This design was run with a modified .lib file in place of the original IHP SG13G2 PDK's. Gate delays, capacitances and power were changed (see the excerpt below), so these are not the results of the original IHP SG13G2. The PDK's .lef, .gds and wire RC files are unchanged.

`config.mk`:
```
export PLATFORM = ihp-sg13g2
export DESIGN_NAME = ahb_master
export DESIGN_NICKNAME = d
export VERILOG_FILES = /design/src/rtl/ahb_master.sv
export SDC_FILE = /design/constraint.sdc
export NUM_CORES = 1
export LEC_CHECK = 0
export BUFFER_PORTS_ARGS = -buffer_cell sg13g2_buf_2
export CAP_MARGIN = 20
export CORE_MARGIN = 20
export CORE_UTILIZATION = 45
export DETAILED_ROUTE_END_ITERATION = 8
export GPL_TIMING_DRIVEN = 0
export LIB_FILES = /design/modified/sg13g2_stdcell_typ_1p20V_25C.lib
export PLACE_DENSITY = 0.73
export SYNTH_ARGS = -nofsm -noshare
export SYNTH_HDL_FRONTEND = slang
export SYNTH_SLANG_ARGS = --single-unit
```
`constraint.sdc`:
```
create_clock -name clk -period 3.1 [get_ports clk]
set_input_delay 0.31 -clock clk [delete_from_list [all_inputs] [get_ports clk]]
set_output_delay 0.31 -clock clk [all_outputs]
set_load 0.01 [all_outputs]
```
`src/rtl/ahb_master.sv`:
```
// ahb_master: single-outstanding AHB-Lite master bridging a valid/ready
// command/response interface onto one NONSEQ single transfer at a time.
//
// Optional feature: define AHB_MASTER_TIMEOUT_EN to abort a transfer after
// TIMEOUT_CYCLES consecutive HREADY-low cycles in the address or data phase.
// Without it the block waits indefinitely for HREADY.
//
// Ports:
//   clk, rst_n            clock, asynchronous active-low reset
//   cmd_valid/cmd_ready   command handshake (ready only when idle)
//   cmd_addr/write/wdata  byte address, direction, write data
//   rsp_valid/rsp_ready   response handshake
//   rsp_rdata/rsp_err     read data (0 on writes/errors), error flag
//   HADDR/HWRITE/HWDATA   registered AHB address, direction, write data
//   HTRANS                IDLE (2'b00) or NONSEQ (2'b10) only
//   HRDATA/HREADY/HRESP   AHB slave read data, ready, error response
module ahb_master #(
  parameter int unsigned TIMEOUT_CYCLES = 16
) (
  input  logic        clk,
  input  logic        rst_n,
  input  logic        cmd_valid,
  output logic        cmd_ready,
  input  logic [31:0] cmd_addr,
  input  logic        cmd_write,
  input  logic [31:0] cmd_wdata,
  output logic        rsp_valid,
  input  logic        rsp_ready,
  output logic [31:0] rsp_rdata,
  output logic        rsp_err,
  output logic [31:0] HADDR,
  output logic        HWRITE,
  output logic [31:0] HWDATA,
  output logic [1:0]  HTRANS,
  input  logic [31:0] HRDATA,
  input  logic        HREADY,
  input  logic        HRESP
);

  typedef enum logic [1:0] {
    S_IDLE,
    S_ADDR,
    S_DATA,
    S_RESP
  } state_t;

  state_t      state;
  logic [31:0] wdata_q;   // write data held from acceptance to the data phase
  logic        err_q;     // HRESP seen on an earlier stalled data cycle

`ifdef AHB_MASTER_TIMEOUT_EN
  localparam int unsigned CNT_W = $clog2(TIMEOUT_CYCLES + 1);
  localparam logic [CNT_W-1:0] TMO_LAST = CNT_W'(TIMEOUT_CYCLES - 1);
  logic [CNT_W-1:0] tmo_cnt;
`endif

  assign cmd_ready = (state == S_IDLE);

  always_ff @(posedge clk or negedge rst_n) begin
    if (!rst_n) begin
      state     <= S_IDLE;
      HTRANS    <= 2'b00;
      HADDR     <= '0;
      HWRITE    <= 1'b0;
      HWDATA    <= '0;
      rsp_valid <= 1'b0;
      rsp_rdata <= '0;
      rsp_err   <= 1'b0;
      wdata_q   <= '0;
      err_q     <= 1'b0;
`ifdef AHB_MASTER_TIMEOUT_EN
      tmo_cnt   <= '0;
`endif
    end else begin
      case (state)
        S_IDLE: begin
          if (cmd_valid) begin
            if (cmd_addr[1:0] == 2'b00) begin
              state   <= S_ADDR;
              HTRANS  <= 2'b10;
              HADDR   <= cmd_addr;
              HWRITE  <= cmd_write;
              wdata_q <= cmd_write ? cmd_wdata : '0;
              err_q   <= 1'b0;
            end else begin
              // Misaligned: never touches the bus, answers with an error.
              state     <= S_RESP;
              rsp_valid <= 1'b1;
              rsp_err   <= 1'b1;
              rsp_rdata <= '0;
            end
          end
        end

        S_ADDR: begin
          if (HREADY) begin
            state  <= S_DATA;
            HTRANS <= 2'b00;
            HWDATA <= wdata_q;
`ifdef AHB_MASTER_TIMEOUT_EN
            tmo_cnt <= '0;
          end else if (tmo_cnt == TMO_LAST) begin
            state     <= S_RESP;
            HTRANS    <= 2'b00;
            rsp_valid <= 1'b1;
            rsp_err   <= 1'b1;
            rsp_rdata <= '0;
            tmo_cnt   <= '0;
          end else begin
            tmo_cnt <= tmo_cnt + 1'b1;
`endif
          end
        end

        S_DATA: begin
          if (HREADY) begin
            state     <= S_RESP;
            rsp_valid <= 1'b1;
            // Error covers both cycles of the two-cycle error response.
            rsp_err   <= err_q | HRESP;
            rsp_rdata <= (HWRITE || err_q || HRESP) ? '0 : HRDATA;
`ifdef AHB_MASTER_TIMEOUT_EN
            tmo_cnt   <= '0;
          end else if (tmo_cnt == TMO_LAST) begin
            state     <= S_RESP;
            rsp_valid <= 1'b1;
            rsp_err   <= 1'b1;
            rsp_rdata <= '0;
            tmo_cnt   <= '0;
`endif
          end else begin
            err_q <= err_q | HRESP;
`ifdef AHB_MASTER_TIMEOUT_EN
            tmo_cnt <= tmo_cnt + 1'b1;
`endif
          end
        end

        S_RESP: begin
          if (rsp_ready) begin
            state     <= S_IDLE;
            rsp_valid <= 1'b0;
          end
        end

        default: state <= S_IDLE;
      endcase
    end
  end

endmodule

```
`ihp-sg13g2_excerpts/config.mk`:
```
# From ihp-sg13g2/config.mk (excerpt)
# The design's config.mk overrides what is set with ?=.
export DONT_USE_CELLS += \
sg13g2_lgcp_1 \
sg13g2_sighold \
sg13g2_slgcp_1 \
sg13g2_dfrbp_2
export MIN_ROUTING_LAYER    ?= Metal2
export MAX_ROUTING_LAYER    ?= Metal5
```
`ihp-sg13g2_excerpts/tech.lef`:
```
# From ihp-sg13g2/lef/sg13g2_tech.lef (excerpt)
LAYER Metal1
  TYPE ROUTING ;
  DIRECTION HORIZONTAL ;
  PITCH 0.42 ;
  WIDTH 0.16 ;
END Metal1
LAYER Metal2
  TYPE ROUTING ;
  DIRECTION VERTICAL ;
  PITCH 0.48 ;
  WIDTH 0.20 ;
END Metal2
LAYER Metal3
  TYPE ROUTING ;
  DIRECTION HORIZONTAL ;
  PITCH 0.42 ;
  WIDTH 0.20 ;
END Metal3
LAYER Metal4
  TYPE ROUTING ;
  DIRECTION VERTICAL ;
  PITCH 0.48 ;
  WIDTH 0.20 ;
END Metal4
LAYER Metal5
  TYPE ROUTING ;
  DIRECTION HORIZONTAL ;
  PITCH 0.42 ;
  WIDTH 0.20 ;
END Metal5
# From ihp-sg13g2/lef/sg13g2_stdcell.lef (excerpt)
SITE CoreSite
  CLASS CORE ;
  SIZE 0.48 BY 3.78 ;
END CoreSite
```
`ihp-sg13g2_excerpts/setRC.tcl`:
```
# From ihp-sg13g2/setRC.tcl (excerpt)
# Resistance in kohm and capacitance in pF, per um of wire. Final timing uses extracted values instead.
set_layer_rc -layer Metal2 -resistance 2.53519E-03 -capacitance 1.69121E-04
set_layer_rc -layer Metal3 -resistance 1.54329E-03 -capacitance 1.82832E-04
set_layer_rc -layer Metal4 -resistance 6.31424E-04 -capacitance 1.66454E-04
set_layer_rc -layer Metal5 -resistance 6.84051E-04 -capacitance 8.57431E-05
set_wire_rc -signal -resistance 2.07259E-03 -capacitance 1.73072E-04
set_wire_rc -clock -resistance 2.48603E-03 -capacitance 1.44812E-04
```
`ihp-sg13g2_excerpts/modified/cells.lib`:
```
/* modified .lib: these are not the original PDK's values */
/* An excerpt, not the whole library; the values are the modified ones that the flow read. Cells:
   for some kinds of gate, the type with the most instances after synthesis of the first run. Some
   cells of the worst setup path after layout of the first run are included. Some of that path's
   arcs have their delay table, with only the index points near the path's slews and loads. Where
   several tables fit an arc's edges, the slowest sets its delay; tables that set no delay on this
   path are left out. Further tables are examples, with their first few index points only.
   Everything else is left out. */
/* /design/modified/sg13g2_stdcell_typ_1p20V_25C.lib (modified) */
library (sg13g2_stdcell_typ_1p20V_25C) {
  delay_model : table_lookup;
  capacitive_load_unit (1,pf);
  leakage_power_unit : "1pW";
  time_unit : "1ns";
  voltage_unit : "1V";
  nom_voltage : 1.2;
  power_lut_template (POWER_7x7ds1) {
    variable_1 : input_transition_time;
    variable_2 : total_output_net_capacitance;
  }
  lu_table_template (TIMING_DELAY_7x7ds1) {
    variable_1 : input_net_transition;
    variable_2 : total_output_net_capacitance;
  }
  power_lut_template (passive_POWER_7x1ds1) {
    variable_1 : input_transition_time;
  }
  cell (sg13g2_a22oi_1) {
    area : 10.8486;
    cell_leakage_power : 155.529;
    pin (Y) {
      direction : "output";
      function : "!((A1*A2)+(B1*B2))";
      max_capacitance : 0.3;
      timing () {
        related_pin : "A1";
        timing_sense : negative_unate;
        timing_type : combinational;
        cell_rise (TIMING_DELAY_7x7ds1) {
          index_1 ("0.0186, 0.0966");
          index_2 ("0.001, 0.0234, 0.039");
          values ( \
            "0.0724609, 0.248637, 0.369493", \
            "0.109918, 0.293267, 0.414623" \
          );
        }
      }
    }
    pin (A1) {
      direction : "input";
      capacitance : 0.00443816;
    }
    pin (A2) {
      direction : "input";
      capacitance : 0.00442684;
    }
    pin (B1) {
      direction : "input";
      capacitance : 0.00434415;
    }
    pin (B2) {
      direction : "input";
      capacitance : 0.00431201;
    }
  }
  cell (sg13g2_and2_1) {
    area : 9.072;
    cell_leakage_power : 178.893;
    pin (X) {
      direction : "output";
      function : "(A*B)";
      max_capacitance : 0.3;
    }
    pin (A) {
      direction : "input";
      capacitance : 0.00320363;
    }
    pin (B) {
      direction : "input";
      capacitance : 0.00319551;
    }
  }
  cell (sg13g2_and3_1) {
    area : 12.7008;
    pin (X) {
      direction : "output";
      function : "(A*B*C)";
      max_capacitance : 0.3;
      timing () {
        related_pin : "B";
        timing_sense : positive_unate;
        timing_type : combinational;
        cell_rise (TIMING_DELAY_7x7ds1) {
          index_1 ("0.0966, 0.174, 0.3294");
          index_2 ("0.001, 0.0234");
          values ( \
            "0.119399, 0.189491", \
            "0.140352, 0.211976", \
            "0.171605, 0.246093" \
          );
        }
      }
    }
    pin (A) {
      direction : "input";
      capacitance : 0.00319501;
    }
    pin (B) {
      direction : "input";
      capacitance : 0.00316816;
    }
    pin (C) {
      direction : "input";
      capacitance : 0.00317832;
    }
  }
  cell (sg13g2_buf_2) {
    area : 9.072;
    pin (X) {
      direction : "output";
      function : "A";
      max_capacitance : 0.6;
      timing () {
        related_pin : "A";
        timing_sense : positive_unate;
        timing_type : combinational;
        cell_rise (TIMING_DELAY_7x7ds1) {
          index_1 ("0.0186, 0.0966");
          index_2 ("0.001, 0.0468");
          values ( \
            "0.0650392, 0.146394", \
            "0.10847, 0.191079" \
          );
        }
      }
    }
    pin (A) {
      direction : "input";
      capacitance : 0.00350981;
    }
  }
  cell (sg13g2_buf_8) {
    area : 23.5872;
    cell_leakage_power : 1039.04;
    pin (X) {
      direction : "output";
      function : "A";
      max_capacitance : 2.4;
      timing () {
        related_pin : "A";
        timing_sense : positive_unate;
        timing_type : combinational;
        cell_rise (TIMING_DELAY_7x7ds1) {
          index_1 ("0.0186, 0.0966, 0.174, 0.3294, 0.6408");
          index_2 ("0.001, 0.1872, 0.312");
          values ( \
            "0.0648097, 0.149305, 0.20019", \
            "0.108667, 0.194526, 0.245239", \
            "0.1372, 0.225337, 0.275941", \
            "0.178459, 0.271773, 0.321967", \
            "0.235345, 0.339744, 0.389123" \
          );
        }
      }
      internal_power () {
        related_pin : "A";
        rise_power (POWER_7x7ds1) {
          index_1 ("0.0186, 0.0966, 0.174");
          index_2 ("0.001, 0.1872, 0.312");
          values ( \
            "0.0383822, 0.042772, 0.042994", \
            "0.0376262, 0.0406637, 0.041714", \
            "0.0380986, 0.0400279, 0.0402678" \
          );
        }
      }
    }
    pin (A) {
      direction : "input";
      capacitance : 0.0114781;
    }
  }
  cell (sg13g2_dfrbpq_1) {
    area : 48.9888;
    cell_leakage_power : 719.828;
    pin (Q) {
      direction : "output";
      function : "IQ";
      max_capacitance : 0.3;
      timing () {
        related_pin : "CLK";
        timing_sense : non_unate;
        timing_type : rising_edge;
        cell_fall (TIMING_DELAY_7x7ds1) {
          index_1 ("0.0186, 0.0966, 0.174");
          index_2 ("0.001, 0.0234, 0.039, 0.0648");
          values ( \
            "0.140399, 0.190297, 0.221795, 0.273782", \
            "0.174624, 0.224636, 0.256259, 0.308218", \
            "0.197631, 0.247617, 0.279205, 0.331148" \
          );
        }
      }
    }
    pin (CLK) {
      direction : "input";
      capacitance : 0.0034898;
      internal_power () {
        rise_power (passive_POWER_7x1ds1) {
          index_1 ("0.0186, 0.0966, 0.174");
          values ( \
            "0.00950025, 0.00916803, 0.00919073" \
          );
        }
      }
    }
    pin (D) {
      direction : "input";
      capacitance : 0.00178872;
    }
    pin (RESET_B) {
      direction : "input";
      capacitance : 0.00640919;
    }
    ff (IQ,IQN) {
      clear : "RESET_B'";
      clocked_on : "CLK";
      next_state : "D";
    }
  }
  cell (sg13g2_mux2_1) {
    area : 18.144;
    cell_leakage_power : 381.825;
    pin (X) {
      direction : "output";
      function : "(!S*A0)+(S*A1)";
      max_capacitance : 0.3;
      timing () {
        related_pin : "S";
        timing_sense : negative_unate;
        timing_type : combinational;
        when : "(A0 * !A1)";
        cell_fall (TIMING_DELAY_7x7ds1) {
          index_1 ("0.0966, 0.174, 0.3294");
          index_2 ("0.001, 0.0234, 0.039");
          values ( \
            "0.163392, 0.226097, 0.260534", \
            "0.183603, 0.246195, 0.280773", \
            "0.212593, 0.275275, 0.309758" \
          );
        }
      }
      internal_power () {
        related_pin : "S";
        rise_power (POWER_7x7ds1) {
          index_1 ("0.0186, 0.0966");
          index_2 ("0.001, 0.0234, 0.039");
          values ( \
            "0.00835063, 0.00870078, 0.00872608", \
            "0.0082666, 0.00859899, 0.00865272" \
          );
        }
      }
    }
    pin (A0) {
      direction : "input";
      capacitance : 0.00275274;
    }
    pin (A1) {
      direction : "input";
      capacitance : 0.00285576;
    }
    pin (S) {
      direction : "input";
      capacitance : 0.00499981;
    }
  }
  cell (sg13g2_nand2_1) {
    area : 7.2576;
    cell_leakage_power : 190.115;
    pin (Y) {
      direction : "output";
      function : "!(A*B)";
      max_capacitance : 0.3;
      timing () {
        related_pin : "A";
        timing_sense : negative_unate;
        timing_type : combinational;
        cell_rise (TIMING_DELAY_7x7ds1) {
          index_1 ("0.0186, 0.0966, 0.174");
          index_2 ("0.001, 0.0234");
          values ( \
            "0.0333955, 0.127685", \
            "0.0642472, 0.190384", \
            "0.0796436, 0.240063" \
          );
        }
      }
    }
    pin (A) {
      direction : "input";
      capacitance : 0.00375171;
    }
    pin (B) {
      direction : "input";
      capacitance : 0.00387156;
    }
  }
  cell (sg13g2_nor2_1) {
    area : 7.2576;
    pin (Y) {
      direction : "output";
      function : "!(A+B)";
      max_capacitance : 0.3;
      timing () {
        related_pin : "B";
        timing_sense : negative_unate;
        timing_type : combinational;
        cell_rise (TIMING_DELAY_7x7ds1) {
          index_1 ("0.0186, 0.0966");
          index_2 ("0.001, 0.0234");
          values ( \
            "0.0375703, 0.177957", \
            "0.0618174, 0.215379" \
          );
        }
      }
    }
    pin (A) {
      direction : "input";
      capacitance : 0.00410492;
    }
    pin (B) {
      direction : "input";
      capacitance : 0.00394073;
    }
  }
  cell (sg13g2_nor2b_1) {
    area : 9.072;
    cell_leakage_power : 252.701;
    pin (Y) {
      direction : "output";
      function : "!(A+!B_N)";
      max_capacitance : 0.3;
    }
    pin (A) {
      direction : "input";
      capacitance : 0.0039467;
    }
    pin (B_N) {
      direction : "input";
      capacitance : 0.00305901;
    }
  }
  cell (sg13g2_o21ai_1) {
    area : 9.072;
    cell_leakage_power : 158.3;
    pin (Y) {
      direction : "output";
      function : "!((A1+A2)*B1)";
      max_capacitance : 0.3;
      timing () {
        related_pin : "A1";
        timing_sense : negative_unate;
        timing_type : combinational;
        cell_rise (TIMING_DELAY_7x7ds1) {
          index_1 ("0.0186, 0.0966, 0.174");
          index_2 ("0.001, 0.0234, 0.039");
          values ( \
            "0.0601573, 0.201264, 0.297886", \
            "0.0858135, 0.230429, 0.327305", \
            "0.102496, 0.255389, 0.352619" \
          );
        }
      }
    }
    pin (A1) {
      direction : "input";
      capacitance : 0.00468645;
    }
    pin (A2) {
      direction : "input";
      capacitance : 0.00464343;
    }
    pin (B1) {
      direction : "input";
      capacitance : 0.00446139;
    }
  }
  cell (sg13g2_or3_1) {
    area : 12.7008;
    cell_leakage_power : 179.227;
    pin (X) {
      direction : "output";
      function : "(A+B+C)";
      max_capacitance : 0.3;
      timing () {
        related_pin : "A";
        timing_sense : positive_unate;
        timing_type : combinational;
        cell_rise (TIMING_DELAY_7x7ds1) {
          index_1 ("0.0186, 0.0966, 0.174");
          index_2 ("0.001, 0.0234");
          values ( \
            "0.0774677, 0.158636", \
            "0.12653, 0.208172", \
            "0.159887, 0.242839" \
          );
        }
      }
    }
    pin (A) {
      direction : "input";
      capacitance : 0.00321685;
    }
    pin (B) {
      direction : "input";
      capacitance : 0.00313426;
    }
    pin (C) {
      direction : "input";
      capacitance : 0.00297982;
    }
  }
  cell (sg13g2_tielo) {
    area : 7.2576;
    cell_leakage_power : 112.804;
    pin (L_LO) {
      direction : "output";
      function : "0";
    }
  }
}
```
(results with the modified .lib)
# Yosys cells after proc, flatten, opt, wreduce, memory -nomap -nowiden
# Index checks and enable logic that the tools add are counted.
totals:
  register_bits: 136
  latch_bits: 0
  ram_bits: 0
  mem_bits_ro: 0
  out_inout_bits: 102
  word_cells: 62
  memories: 0
classes:
  add_sub_neg: 0
  mul: 0
  div: 0
  order_cmp: 0
  eq_ne: 10
  shift: 0
  mux: 27
  bitwise: 1
  n_reduce_logical: 14
op_table:
  columns: ["operator", "n"]
  rows:
  - ["32-bit two-way mux", 5]
  - ["32-bit one-hot mux with 2 select lines", 1]
  - ["2-bit two-way mux", 8]
  - ["4-bit AND reduction", 4]
  - ["2-bit inequality test (second input constant)", 6]
  - ["1-bit two-way mux", 8]
  - ["2-bit one-hot mux with 4 select lines", 1]
  - ["5-bit AND reduction", 1]
  - ["2-bit == test (second input constant)", 2]
  - ["2-bit logical NOT", 2]
  - ["1-bit one-hot mux with 2 select lines", 2]
  - ["2-bit one-hot mux with 2 select lines", 1]
  - ["2-bit nonzero test", 2]
  - ["1-bit one-hot mux with 3 select lines", 1]
  - ["3-bit AND reduction", 1]
  - ["3-bit nonzero test", 1]
  - ["2-bit by 1-bit == test with 1-bit output (second input constant)", 1]
  - ["1-bit logical OR", 2]
  - ["2-bit by 1-bit inequality test with 1-bit output (second input constant)", 1]
  - ["2-bit AND reduction", 1]
  - ["1-bit bitwise OR", 1]

# Depth between registers and ports, before layout
# Gate-level depths: netlist of the first run.
logic_depth:
  ltp_word: 5
  depth_mapped: 6

# Least setup slack after synthesis of the first run
# OpenSTA, ideal clock, no wires.
synth_path:
  path_kind: "input port to flip-flop"
  startpoint: "in HREADY"
  endpoint: "reg HWDATA[10]"
  arrival_time_ns: 1.039
  path_slack_ns: 1.953
  stages: 5
  path_buffers: 2
  path_cell_list: "buf_8 nor2b_2 nand2_2 buf_8 mux2_1"
synth_via:
  elab_chain_cells: 1
synth_rtl:
  columns: ["element", "line_no", "source"]
  rows:
  - ["start: declaration", "36", "input logic HREADY,"]
  - ["2-bit AND reduction (no line)", null, null]
  - ["end signal: assignment", "99", "HWDATA <= wdata_q;"]
  - ["end: declaration", "33", "output logic [31:0] HWDATA,"]
# Every way passes these cells.
# A chain may end at the register's enable or synchronous reset.

# Final worst setup path of the first run
layout_path:
  startpoint: "reg state[1]"
  endpoint: "reg wdata_q[23]"
layout_via:
  elab_chain_cells: 2
layout_rtl:
  columns: ["element", "line_no", "source"]
  rows:
  - ["start: declaration", "47", "state_t state;"]
  - ["start signal: assignment", "61", "state <= S_IDLE;"]
  - ["start signal: assignment", "79", "state <= S_ADDR;"]
  - ["start signal: assignment", "87", "state <= S_RESP;"]
  - ["2-bit logical NOT", "75", "case (state)"]
  - ["3-bit AND reduction (no line)", null, null]
  - ["end signal: assignment", "83", "wdata_q <= cmd_write ? cmd_wdata : '0;"]
  - ["end: declaration", "48", "logic [31:0] wdata_q;"]
# Every way passes these cells.

# Cells and area after synthesis of the first run, for the excerpt's cell types
synth_cells_by_type:
  columns: ["cell_type", "n", "area_um2"]
  rows:
  - ["dfrbpq_1", 135, 6613.5]
  - ["mux2_1", 93, 1687.4]
  - ["o21ai_1", 36, 326.6]
  - ["and2_1", 35, 317.5]
  - ["nand2_1", 34, 246.8]
  - ["buf_8", 18, 424.6]
  - ["buf_2", 6, 54.4]
  - ["nor2b_1", 5, 45.4]
  - ["nor2_1", 3, 21.8]
  - ["a22oi_1", 2, 21.7]
  - ["and3_1", 1, 12.7]
  - ["or3_1", 1, 12.7]
  - ["tielo", 1, 7.3]
  - ["types not in the excerpt (15)", 61, 673.1]
  - ["all cells", 431, 10465.4]

# Cell delays on the worst setup path of the routed design of the first run
# With extracted wires. A load is pins plus wire; the timer also models wire resistance, so a delay can differ from the table's value at that load.
layout_launch:
  path_kind: "flip-flop to flip-flop"
  launch_clock_arrival_ns: 0.4762
layout_path_arcs:
  columns: ["cell_type", "arc", "edges", "wire_delay_in_ns", "input_transition_ns", "output_load_pF", "arc_delay_ns", "t_out_ns"]
  rows:
  - ["dfrbpq_1", "CLK to Q", "rise to fall", 0.0000, 0.0294, 0.0294, 0.2069, 0.6831]
  - ["nor2_1", "B to Y", "fall to rise", 0.0002, 0.0871, 0.0166, 0.1646, 0.8479]
  - ["and3_1", "B to X", "rise to rise", 0.0002, 0.1660, 0.0056, 0.1529, 1.0010]
  - ["buf_2", "A to X", "rise to rise", 0.0000, 0.0399, 0.0179, 0.1069, 1.1079]
  - ["buf_8", "A to X", "rise to rise", 0.0002, 0.0545, 0.0329, 0.0993, 1.2074]
  - ["buf_1", "A to X", "rise to rise", 0.0002, 0.0352, 0.0816, 0.3291, 1.5367]
  - ["buf_8", "A to X", "rise to rise", 0.0028, 0.3889, 0.0228, 0.2004, 1.7399]
  - ["buf_1", "A to X", "rise to rise", 0.0003, 0.0478, 0.0617, 0.2713, 2.0115]
  - ["mux2_1", "S to X", "rise to fall", 0.0018, 0.2960, 0.0042, 0.2153, 2.2286]
layout_capture:
  arrival_time_ns: 2.2286
  required_time_ns: 3.4709
  path_slack_ns: 1.2422

(results with the modified .lib)
==> summary.md, run 1 <==
| Metric | Value |
|---|---|
| Total Routing Usage GR | `9.02%` |
| Antenna cells | `0` |
| Crit path capture type | `flip-flop` |
| XOR/XNOR Fraction of Synth Area | `0%` |
| Top FF cell, synth | `dfrbpq_1` |
| Number of instances in the placed design | `686` |
| Bufs on Longest Clock Path | `3` |
| Hold Violations, Final | `0` |
| Starting Density | `46.7%` |
| PwrDens | `485 nW/um^2` |
| Rel. slew slack | `84.1%` |
| Avg Cell Area, Syn | `24.3 um^2` |
| Share of layout cells above drive strength 1 | `36.9%` |
| CTS root buf | `buf_8` |
| Final setup vio count | `0` |
| CP Launch Type | `flip-flop` |
| Routability cong. | `0.596` |
| CTS tree | `built` |
| Post-synth top cells | `dfrbpq_1 (135), mux2_1 (93), o21ai_1 (36)` |
| Antenna Violating Nets Remaining | `0` |
| Number of core rows | `39` |
| Simple-Gate Fraction of Synth Area | `10.8%` |
| Switching pwr | `1.84 mW` |
| RSZ-0062 raised after global routing | `no` |
| H-tree depth | `5` |
| CP Max Fanout | `8` |
| Routed WL | `26000 um` |
| Max-cap violation count | `0` |
| Port Buffers | `201` |
| CP Cell Sequence | `nor2_1 > and3_1 > buf_2 > buf_8 > buf_1 > buf_8 > buf_1 > mux2_1` |
| Fin crit period | `1860 ps` |
| Die X | `193 um` |
| Number of clock sinks | `135` |
| Max VDD drop | `4.56 mV` |
| Combinational Power Share | `22.8%` |
| Largest family of logic cells by synthesized area | `multiplexers` |
| Outcome | `finished, violations left` |
| First DRT Iteration DRCs | `191` |
| Leakage power | `1100 nW` |
| Worst-margin pin slew | `398 ps` |
| Final Cycle Share | `59.9%` |
| Crit path kind | `reg2reg` |
| Clock share of power | `33.0%` |
| Fmax | `538 MHz` |
| Initial antenna violation count | `0` |
| Non-filler cells, final | `794` |
| Post-synthesis sequential area ratio | `63.2%` |
| Mux cell area share after synthesis | `16.5%` |
| Max-fanout violation count | `1` |
| Wire per inst | `32.7 um` |
| Post-synth cell types | `28` |
| Switch share | `25.1%` |
| Worst-skew pair later-pin latency | `510 ps` |
| Netlist Area Pre-Place | `10500 um^2` |
| Failing checks | `max-fanout violations` |
| Dpl hpwl | `18700 um` |
| #FFs+latches synth | `135` |
| I/O Pins | `205` |
| Nets | `892` |
| Design internal power | `5.49 mW` |
| Initial DRT Pass Iterations | `4` |
| First-pass GRT wire length | `36800 um` |
| Count leader, synth | `dfrbpq_1` |
| Synth-to-layout area growth | `44.3%` |
| Hold Path Class | `in2reg` |
| Vias in the first global route | `4864` |
| Crit path DAT | `2230 ps` |
| Ranking of synthesized cells by area | `dfrbpq_1 (63%), mux2_1 (16%), buf_8 (4.1%)` |
| Die height | `193 um` |
| Vias post-DR | `4604` |
| Setup TNS | `0 ps` |
| Sequential Power Share | `44.1%` |
| Cells after synthesis | `431` |
| GRT overflow | `0` |
| Compound-Gate Fraction of Synth Area | `3.62%` |
| Clk_skew | `29.7 ps` |
| N_taps | `0` |
| Largest area contributor in the netlist | `dfrbpq_1` |
| CP peak stage delay | `330 ps` |
| Worst endpoint required time | `3470 ps` |
| Slew Viols, Final | `0` |
| Pin count of the biggest net entering global routing | `17` |
| Reg clk slew, reported paths | `30 ps` |
| Clock buffer count from CTS | `49` |
| Die area | `37100 um^2` |
| Routed vias/inst | `5.80` |
| Core area | `22400 um^2` |
| DRC Markers | `0` |
| CP max stage cell | `buf_1` |
| Top cell type's share of synthesized area | `63.2%` |
| Post-Syn Nets | `534` |
| Synth warn | `1` |
-- area by class of cell --
| type | count | area [um^2] |
|---|---|---|
| repair buffers | 307 | 3060 |
| fillers | 948 | 7330 |
| multi-input cells | 258 | 3240 |
| clock buffers | 56 | 1570 |
| tie cells | 1 | 7.26 |
| flip-flops and latches | 135 | 6610 |
| plain buffers | 37 | 610 |
-- registers in the layout (all words and copies together), names as in the netlist --
| signal | flops |
|---|---|
| state | 2 |
| rsp_rdata | 32 |
| rsp_valid | 1 |
| err_q | 1 |
| HWDATA | 32 |
| HADDR | 32 |
| wdata_q | 32 |
| HWRITE | 1 |
| rsp_err | 1 |
| HTRANS | 1 |
-- timing repair --
| action | 4_1_cts | 5_1_grt |
|---|---|---|
| hold buffers | 26 | 26 |
| setup buffers | 0 | 0 |
| resized for setup | 0 | 0 |
| hold endpoints to repair | 26 | 26 |
-- placed cells by master (no fill, tap or decap), types with 16 or more instances in the layout --
cell type / count
nand2_1: 34
buf_16: 16
o21ai_1: 36
mux2_1: 93
dlygate4sd3_1: 52
buf_8: 51
and2_1: 35
dfrbpq_1: 135
buf_1: 62
nand4_1: 32
buf_2: 214
-- layer usage --
layer | GRT usage, % | wire (um) | part of all wire (%) | up-vias
Metal5 | 0 | 0 | 0 | -
Metal4 | 0.267 | 870 | 3.4 | 0
Metal3 | 13.1 | 10400 | 40 | 106
Metal2 | 24.0 | 14700 | 56 | 2152
Metal1 | - | - | - | 2346
-- power by group through the flow --
stage	logic, mW	registers (mW)	clock network [mW]
after floorplan	0.784	3.28	0
after global placement	1.55	3.23	0
after detailed placement	1.64	3.24	0
after CTS	1.66	3.23	2.44
after global routing	1.81	3.30	2.53
final	1.67	3.23	2.42
-- critical path: cells and delay by family (launching register included) --
kind / cells / cell delay [ps]
flip-flops: 1 / 210
buffers and inverters: 5 / 1010
AND/OR/NAND/NOR: 2 / 310
multiplexers: 1 / 220
-- through the flow --
step / worst slack, ps / power, mW / util, % / cell area (um^2) / hold WS (ps)
2_1_floorplan: 1950 / 4.06 / - / 10500 / 258
6_report: 1240 / 7.33 / 67.3 / 15100 / 24.6
5_1_grt: 1110 / 7.64 / 67.3 / 15100 / 11.4
4_1_cts: 1190 / 7.34 / 65.4 / 14700 / 0.125
3_3_place_gp: 431 / 4.78 / 54.8 / 12300 / 247
3_5_place_dp: 1100 / 4.88 / 56.5 / 12700 / 245
-- path summary, 6_finish.rpt --
check	from	endpoint	slack (ps)	cells after the start
max	state[1]	wdata_q[23]	1240	8
min	cmd_addr[9]	HADDR[9]	20	2
max reg2reg	state[1]	wdata_q[23]	1240	8
min reg2reg	HADDR[0]	HADDR[0]	260	1
max in group asynchronous	rst_n	rsp_rdata[8]	1820	5
min in group asynchronous	rst_n	wdata_q[19]	200	2
-- cell families (layout without fill, tap and decap cells) --
family	Yosys count	in the layout
flops	135	135
simple gates	122	122
buf+inv	37	400
other cells	1	1
mux	95	95
compound gates	41	41
Note: power is estimated with default switching activity, not from simulation.
==> run 2: changes to the inputs <==
--- a/config.mk
+++ b/config.mk
@@ -12,7 +12,7 @@
 export DETAILED_ROUTE_END_ITERATION = 8
 export GPL_TIMING_DRIVEN = 0
 export LIB_FILES = /design/modified/sg13g2_stdcell_typ_1p20V_25C.lib
-export PLACE_DENSITY = 0.73
+export PLACE_DENSITY = 0.76
 export SYNTH_ARGS = -nofsm -noshare
 export SYNTH_HDL_FRONTEND = slang
 export SYNTH_SLANG_ARGS = --single-unit
==> constraint.sdc (replaced) <==
create_clock -name clk -period 1.7 [get_ports clk]
set_input_delay 0.17 -clock clk [delete_from_list [all_inputs] [get_ports clk]]
set_output_delay 0.17 -clock clk [all_outputs]
set_load 0.01 [all_outputs]
(results with the modified .lib)
==> run 2 against run 1 <==
  * The flow still finishes with violations (max-fanout violations)
  * Total power grew 84%
  * First-iteration DRC count rose by 60%
  * Non-clock buffer count increased by 47
  * Wire length up 3.3%
  * Register-to-register slack worse by 1100 ps
==> summary.md, run 2 (same netlist as run 1, synthesis figures left out) <==
| Metric | Value |
|---|---|
| Outcome | `finished, violations left` |
| Failing checks | `max-fanout violations` |
| Final setup vio count | `0 (unchanged)` |
| Antenna Violating Nets Remaining | `0 (unchanged)` |
| Worst-margin pin slew | `413 ps (+14.9 ps)` |
| Hold_sp | `HRESP` |
| Crit path kind | `reg2reg` |
| Die X | `193 um (unchanged)` |
| GRT overflow | `0 (unchanged)` |
| Rel. slew slack | `83.5% (-0.60 points)` |
| CP max stage cell | `nor3_2` |
| Number of clock sinks | `135 (unchanged)` |
| Routability cong. | `0.604 (+1.2%)` |
| First-pass GRT wire length | `39900 um (+8.3%)` |
| Crit path launch | `state[1]` |
| Fmax | `631 MHz (+17%)` |
| DRC Markers | `0 (unchanged)` |
| Reg clk slew, reported paths | `30 ps (about the same)` |
| Hold Path Class | `in2reg` |
| CTS root buf | `buf_8` |
| Nets | `939 (+5.3%)` |
| Starting Density | `46.7% (unchanged)` |
| Clock buffer count from CTS | `49 (unchanged)` |
| Crit path DAT | `1960 ps (-270 ps)` |
| CTS tree | `built` |
| Initial DRT Pass Iterations | `4 (unchanged)` |
| Max-fanout violation count | `1 (unchanged)` |
| Routed WL | `26800 um (+3.3%)` |
| RSZ-0062 raised after global routing | `no` |
| Dpl hpwl | `19000 um (+1.4%)` |
| Bufs on Longest Clock Path | `3 (unchanged)` |
| CP Max Fanout | `8 (unchanged)` |
| Final Cycle Share | `93.3% (+33 points)` |
| H-tree depth | `5 (unchanged)` |
| Max VDD drop | `6.72 mV (+47%)` |
| Max-cap violation count | `0 (unchanged)` |
| First DRT Iteration DRCs | `306 (+60%)` |
| Number of instances in the placed design | `685 (-0.15%)` |
| Leakage power | `1030 nW (-6.4%)` |
| Share of layout cells above drive strength 1 | `35.7% (-1.2 points)` |
| Slew Viols, Final | `0 (unchanged)` |
| Antenna cells | `0 (unchanged)` |
| Setup ws final | `114 ps (-1130 ps)` |
| Port Buffers | `201 (unchanged)` |
| R2r startpoint | `state[1]` |
| Hold Violations, Final | `0 (unchanged)` |
| Routed vias/inst | `5.80 (+0.11%)` |
| Post-Place Setup Slack | `-236 ps (-1330 ps)` |
| Wire per inst | `31.9 um (-2.5%)` |
| CP Cell Sequence | `buf_8 > buf_1 > nor3_2 > buf_8 > buf_1 > o21ai_1` |
| Initial antenna violation count | `0 (unchanged)` |
| CP peak stage delay | `390 ps (+60 ps)` |
| Clk_skew | `10.1 ps (-19.6 ps)` |
| Die height | `193 um (unchanged)` |
| Number of core rows | `39 (unchanged)` |
| Die area | `37100 um^2 (unchanged)` |
| Non-filler cells, final | `841 (+5.9%)` |
| Vias in the first global route | `5244 (+7.8%)` |
| Crit path capture type | `flip-flop` |
| Vias post-DR | `4882 (+6.0%)` |
| Final core utilization | `70.8% (+3.5 points)` |
| R2r setup slk | `110 ps (-1130 ps)` |
| N_taps | `0 (unchanged)` |
| Core area | `22400 um^2 (unchanged)` |
| Worst-skew pair later-pin latency | `500 ps (about the same)` |
| Worst endpoint required time | `2070 ps (-1400 ps)` |
| Pin count of the biggest net entering global routing | `17 (unchanged)` |
| I/O Pins | `205 (unchanged)` |
| PwrDens | `850 nW/um^2 (+75%)` |
| Most common cell after layout, fill and taps aside | `buf_2` |
| CP Launch Type | `flip-flop` |
| Synth-to-layout area growth | `51.7%` |
| Setup TNS | `0 ps (unchanged)` |
| Total Routing Usage GR | `9.73% (+0.71 points)` |
| Fin crit period | `1590 ps (-272 ps)` |
| Commonest non-fill, non-tap cells in the layout | `buf_2 (219), dfrbpq_1 (135), dlygate4sd3_1 (98)` |
## run 2: cell count changes in the layout (fill, tap and decap cells not counted), sizes merged
| cell | delta |
|---|---|
| dlygate4sd3 | +46 |
| buf | +1 |
## run 2: layer usage
layer	routed length, um	vias up	global-route usage [%]	part of all wire (%)
Metal1	-	2446	-	-
Metal2	15100	2286	26.5	56
Metal3	10600	146	13.4	40
Metal4	1040	4	0.584	3.9
Metal5	18	-	0	0.067
## run 2: layout make-up
| cell class | instances | area, um^2 |
|---|---|---|
| buffer | 37 | 610 |
| clock buffer | 56 | 1570 |
| fill | 912 | 6550 |
| multi-input combinational | 258 | 3240 |
| sequential | 135 | 6610 |
| tie | 1 | 7.26 |
| timing repair buffer | 354 | 3850 |
## run 2: critical path, delay by kind of cell, from the launching register on
| kind | cells | cell delay [ps] |
|---|---|---|
| AOI/OAI and AO/OA | 1 | 120 |
| and+or+nand+nor | 1 | 390 |
| buffers and inverters | 4 | 740 |
| DFF | 1 | 210 |
## run 2: where the power goes
group | switching, mW | internal, mW | total (mW)
clock | 1.42 | 3.01 | 4.43
combinational | 1.47 | 1.70 | 3.17
sequential | 0.533 | 5.37 | 5.90
total | 3.42 | 10.1 | 13.5
## run 2: what timing repair did
action	in CTS	in global routing
hold buffers	98	0
resized for setup	5	2
pin swaps	1	0
endpoints found under the hold margin	99	0
setup buffers	2	0
endpoints found under the setup margin	47	27
## run 2: worst paths after layout
path                                 end  cells after the start
max                        rsp_rdata[22]                      6
min                                err_q                      4
max reg2reg                rsp_rdata[22]                      6
min reg2reg                     HADDR[0]                      1
max in group asynchronous      HWDATA[4]                      5
min in group asynchronous       state[1]                      3
## run 2: metrics by stage
| step | instance area [um^2] | hold WS (ps) | power [mW] |
|---|---|---|---|
| 2_1_floorplan | 10500 | 258 | 7.41 |
| 3_3_place_gp | 12300 | 248 | 8.72 |
| 6_report | 15900 | 28.9 | 13.5 |
| 4_1_cts | 15900 | 16.4 | 13.5 |
| 5_1_grt | 15900 | 23.5 | 14.1 |
| 3_5_place_dp | 12700 | 248 | 8.91 |
==> run 3: changes to the inputs <==
--- a/config.mk
+++ b/config.mk
@@ -7,12 +7,14 @@
 export LEC_CHECK = 0
 export BUFFER_PORTS_ARGS = -buffer_cell sg13g2_buf_2
 export CAP_MARGIN = 20
+export CELL_PAD_IN_SITES_DETAIL_PLACEMENT = 1
+export CELL_PAD_IN_SITES_GLOBAL_PLACEMENT = 2
 export CORE_MARGIN = 20
-export CORE_UTILIZATION = 45
+export CORE_UTILIZATION = 32
 export DETAILED_ROUTE_END_ITERATION = 8
 export GPL_TIMING_DRIVEN = 0
 export LIB_FILES = /design/modified/sg13g2_stdcell_typ_1p20V_25C.lib
-export PLACE_DENSITY = 0.76
+export PLACE_DENSITY_LB_ADDON = 0.1
 export SYNTH_ARGS = -nofsm -noshare
 export SYNTH_HDL_FRONTEND = slang
 export SYNTH_SLANG_ARGS = --single-unit
(results with the modified .lib)
==> run 3 against run 2 <==
  * Critical path depth stayed put
  * Highest routed layer is now Metal4
  * Sequential power is essentially flat
  * Via count shrank 4.9%
  * The run still ends with max-fanout violations unresolved
  * Clock power hardly changed
  * Worst setup slack improved by 19 ps
  * Die area increased by 32%
  * Register-to-register slack better by 20 ps
  * Clock skew rose by 2.9 ps
  * Final area down 0.17%
  * Count of clock-buffer cells in the layout stayed put
==> summary.md, run 3 (same netlist as run 1, synthesis figures left out) <==
| Metric | Value |
|---|---|
| Outcome | `finished, violations left` |
| Failing checks | `max-fanout violations` |
| Most common cell after layout, fill and taps aside | `buf_2` |
| CP peak stage delay | `370 ps (-20 ps)` |
| Crit path kind | `reg2reg` |
| Max-cap violation count | `0 (unchanged)` |
| Starting Density | `32.6% (-14 points)` |
| CP Launch Type | `flip-flop` |
| Wire per inst | `32.4 um (+1.6%)` |
| Fmax | `638 MHz (+1.2%)` |
| CP Max Fanout | `8 (unchanged)` |
| Initial DRT Pass Iterations | `4 (unchanged)` |
| I/O Pins | `205 (unchanged)` |
| Number of instances in the placed design | `685 (unchanged)` |
| Worst endpoint required time | `2070 ps (about the same)` |
| GRT overflow | `0 (unchanged)` |
| First DRT Iteration DRCs | `124 (-59%)` |
| Clock buffer count from CTS | `49 (unchanged)` |
| Commonest non-fill, non-tap cells in the layout | `buf_2 (224), dfrbpq_1 (135), dlygate4sd3_1 (96)` |
| Worst-skew pair later-pin latency | `500 ps (about the same)` |
| Clock share of power | `32.8% (about the same)` |
| Final Cycle Share | `92.2% (-1.1 points)` |
| Max-fanout violation count | `1 (unchanged)` |
| Die area | `48800 um^2 (+32%)` |
| Leakage power | `2040 nW (+99%)` |
| N_taps | `0 (unchanged)` |
| Nets | `937 (-0.21%)` |
| DRC Markers | `0 (unchanged)` |
| Core area | `32100 um^2 (+43%)` |
| Design internal power | `10.1 mW (about the same)` |
| Antenna cells | `0 (unchanged)` |
| Placed cell area | `12700 um^2 (unchanged)` |
| Fill cells | `1964 (+120%)` |
| Vias post-DR | `4642 (-4.9%)` |
| Switching pwr | `3.37 mW (-1.7%)` |
| CP max stage cell | `nor3_2` |
| Synth-to-layout area growth | `51.5%` |
| Reg clk slew, reported paths | `30 ps (about the same)` |
| Max VDD drop | `7.22 mV (+7.5%)` |
| Sequential Power Share | `43.7% (about the same)` |
| Final instance area | `15900 um^2 (-0.17%)` |
| Antenna Violating Nets Remaining | `0 (unchanged)` |
| Crit path DAT | `1940 ps (-20 ps)` |
| Hold Path Class | `in2reg` |
| RSZ-0062 raised after global routing | `no` |
| Total power | `13.4 mW (-0.37%)` |
| Combinational Power Share | `23.5% (about the same)` |
| H-tree depth | `5 (unchanged)` |
| Pin count of the biggest net entering global routing | `17 (unchanged)` |
| Post-Place Setup Slack | `-270 ps (-34.1 ps)` |
| Routed vias/inst | `5.53 (-4.7%)` |
| Final setup vio count | `0 (unchanged)` |
| Worst-margin pin slew | `384 ps (-29.5 ps)` |
| Switch share | `25.0% (-0.33 points)` |
| Number of clock sinks | `135 (unchanged)` |
| Number of core rows | `47 (+21%)` |
| First-pass GRT wire length | `40900 um (+2.6%)` |
| Crit path capture type | `flip-flop` |
| Cell family contributing the most delay on the critical path | `buffers and inverters` |
| Routed WL | `27200 um (+1.4%)` |
| Slew Viols, Final | `0 (unchanged)` |
| CP Cell Sequence | `buf_8 > buf_1 > nor3_2 > buf_8 > buf_1 > o21ai_1` |
| Die X | `221 um (+15%)` |
| Rel. slew slack | `84.7% (+1.2 points)` |
| Port Buffers | `201 (unchanged)` |
| Vias in the first global route | `5464 (+4.2%)` |
| Dpl hpwl | `20700 um (+9.1%)` |
| Routability cong. | `0.579 (-4.1%)` |
| Die height | `221 um (+15%)` |
| Bufs on Longest Clock Path | `3 (unchanged)` |
| CTS root buf | `buf_8` |
| Total Routing Usage GR | `7.54% (-2.2 points)` |
| Crit path buf inv count | `4 (unchanged)` |
| PwrDens | `848 nW/um^2 (-0.20%)` |
| Fin crit period | `1570 ps (-18.9 ps)` |
| Setup ws final | `133 ps (+18.9 ps)` |
| CTS tree | `built` |
| Non-filler cells, final | `839 (-0.24%)` |
| Final core utilization | `49.4% (-21 points)` |
| Hold Violations, Final | `0 (unchanged)` |
| Share of layout cells above drive strength 1 | `36.4% (+0.68 points)` |
| Clk_skew | `13.1 ps (+2.91 ps)` |
| Initial antenna violation count | `0 (unchanged)` |
==> run 3: cell count changes in the layout (fill, tap and decap cells not counted) <==
cell           before  now
nor2_1              3    2
buf_2             219  224
buf_4               7    6
nor2_2              1    2
dlygate4sd3_1      98   96
buf_1              56   52
==> run 3: final timing paths <==
check / start / to / slack [ps] / cells after the start
worst max-delay path: state[1] / rsp_rdata[27] / 130 / 6
worst min-delay path: HRESP / rsp_rdata[25] / 7 / 4
worst max register to register: state[1] / rsp_rdata[27] / 130 / 6
worst min register to register: HADDR[0] / HADDR[0] / 260 / 1
max in group asynchronous: rst_n / wdata_q[30] / 520 / 5
min in group asynchronous: rst_n / HWDATA[19] / 310 / 3
==> run 3: metrics by stage <==
stage | TNS, ps | hold slack (ps)
after floorplan | 0 | 258
after global placement | -125610 | 247
after detailed placement | -6880 | 250
after CTS | 0 | 2.59
after global routing | 0 | 9.80
final | 0 | 7.14
==> run 3: timing repair <==
item,in CTS,in global routing
setup buffers,0,2
pin swaps,1,2
endpoints found under the setup margin,26,57
hold buffers,96,0
hold endpoints to repair,99,0
gates resized for setup,4,6
==> run 3: routing by layer <==
metal	up-vias	wire length [um]	part of all wire, %	track usage (%)
Metal5	-	0	0	0
Metal4	0	117	0.43	0.0911
Metal3	16	13000	48	12.7
Metal2	2188	14100	52	17.9
Metal1	2438	-	-	-
==> run 3: worst reg2reg max path: stages (launching register included) <==
cell and delay (ps):
dfrbpq_1 220, buf_8 120, buf_1 180, nor3_2 370, buf_8 200, buf_1 250
o21ai_1 110
==> run 3: layout make-up <==
| class | instances | area (um^2) | area share (%) |
|---|---|---|---|
| Clock buffer | 56 | 1570 | 9.89 |
| Timing Repair Buffer | 352 | 3820 | 24.1 |
| Multi-Input combinational cell | 258 | 3240 | 20.4 |
| Sequential cell | 135 | 6610 | 41.7 |
| Buffer | 37 | 610 | 3.85 |
| Tie cell | 1 | 7.26 | 0.0458 |
==> run 3: power by group through the flow <==
stage	sequential, mW	combinational [mW]	clock (mW)
floorplan	5.98	1.43	0
global placement	5.92	2.89	0
detailed placement	5.90	3.06	0
CTS	5.90	3.19	4.49
global route	6.00	3.44	4.66
finish	5.87	3.16	4.42
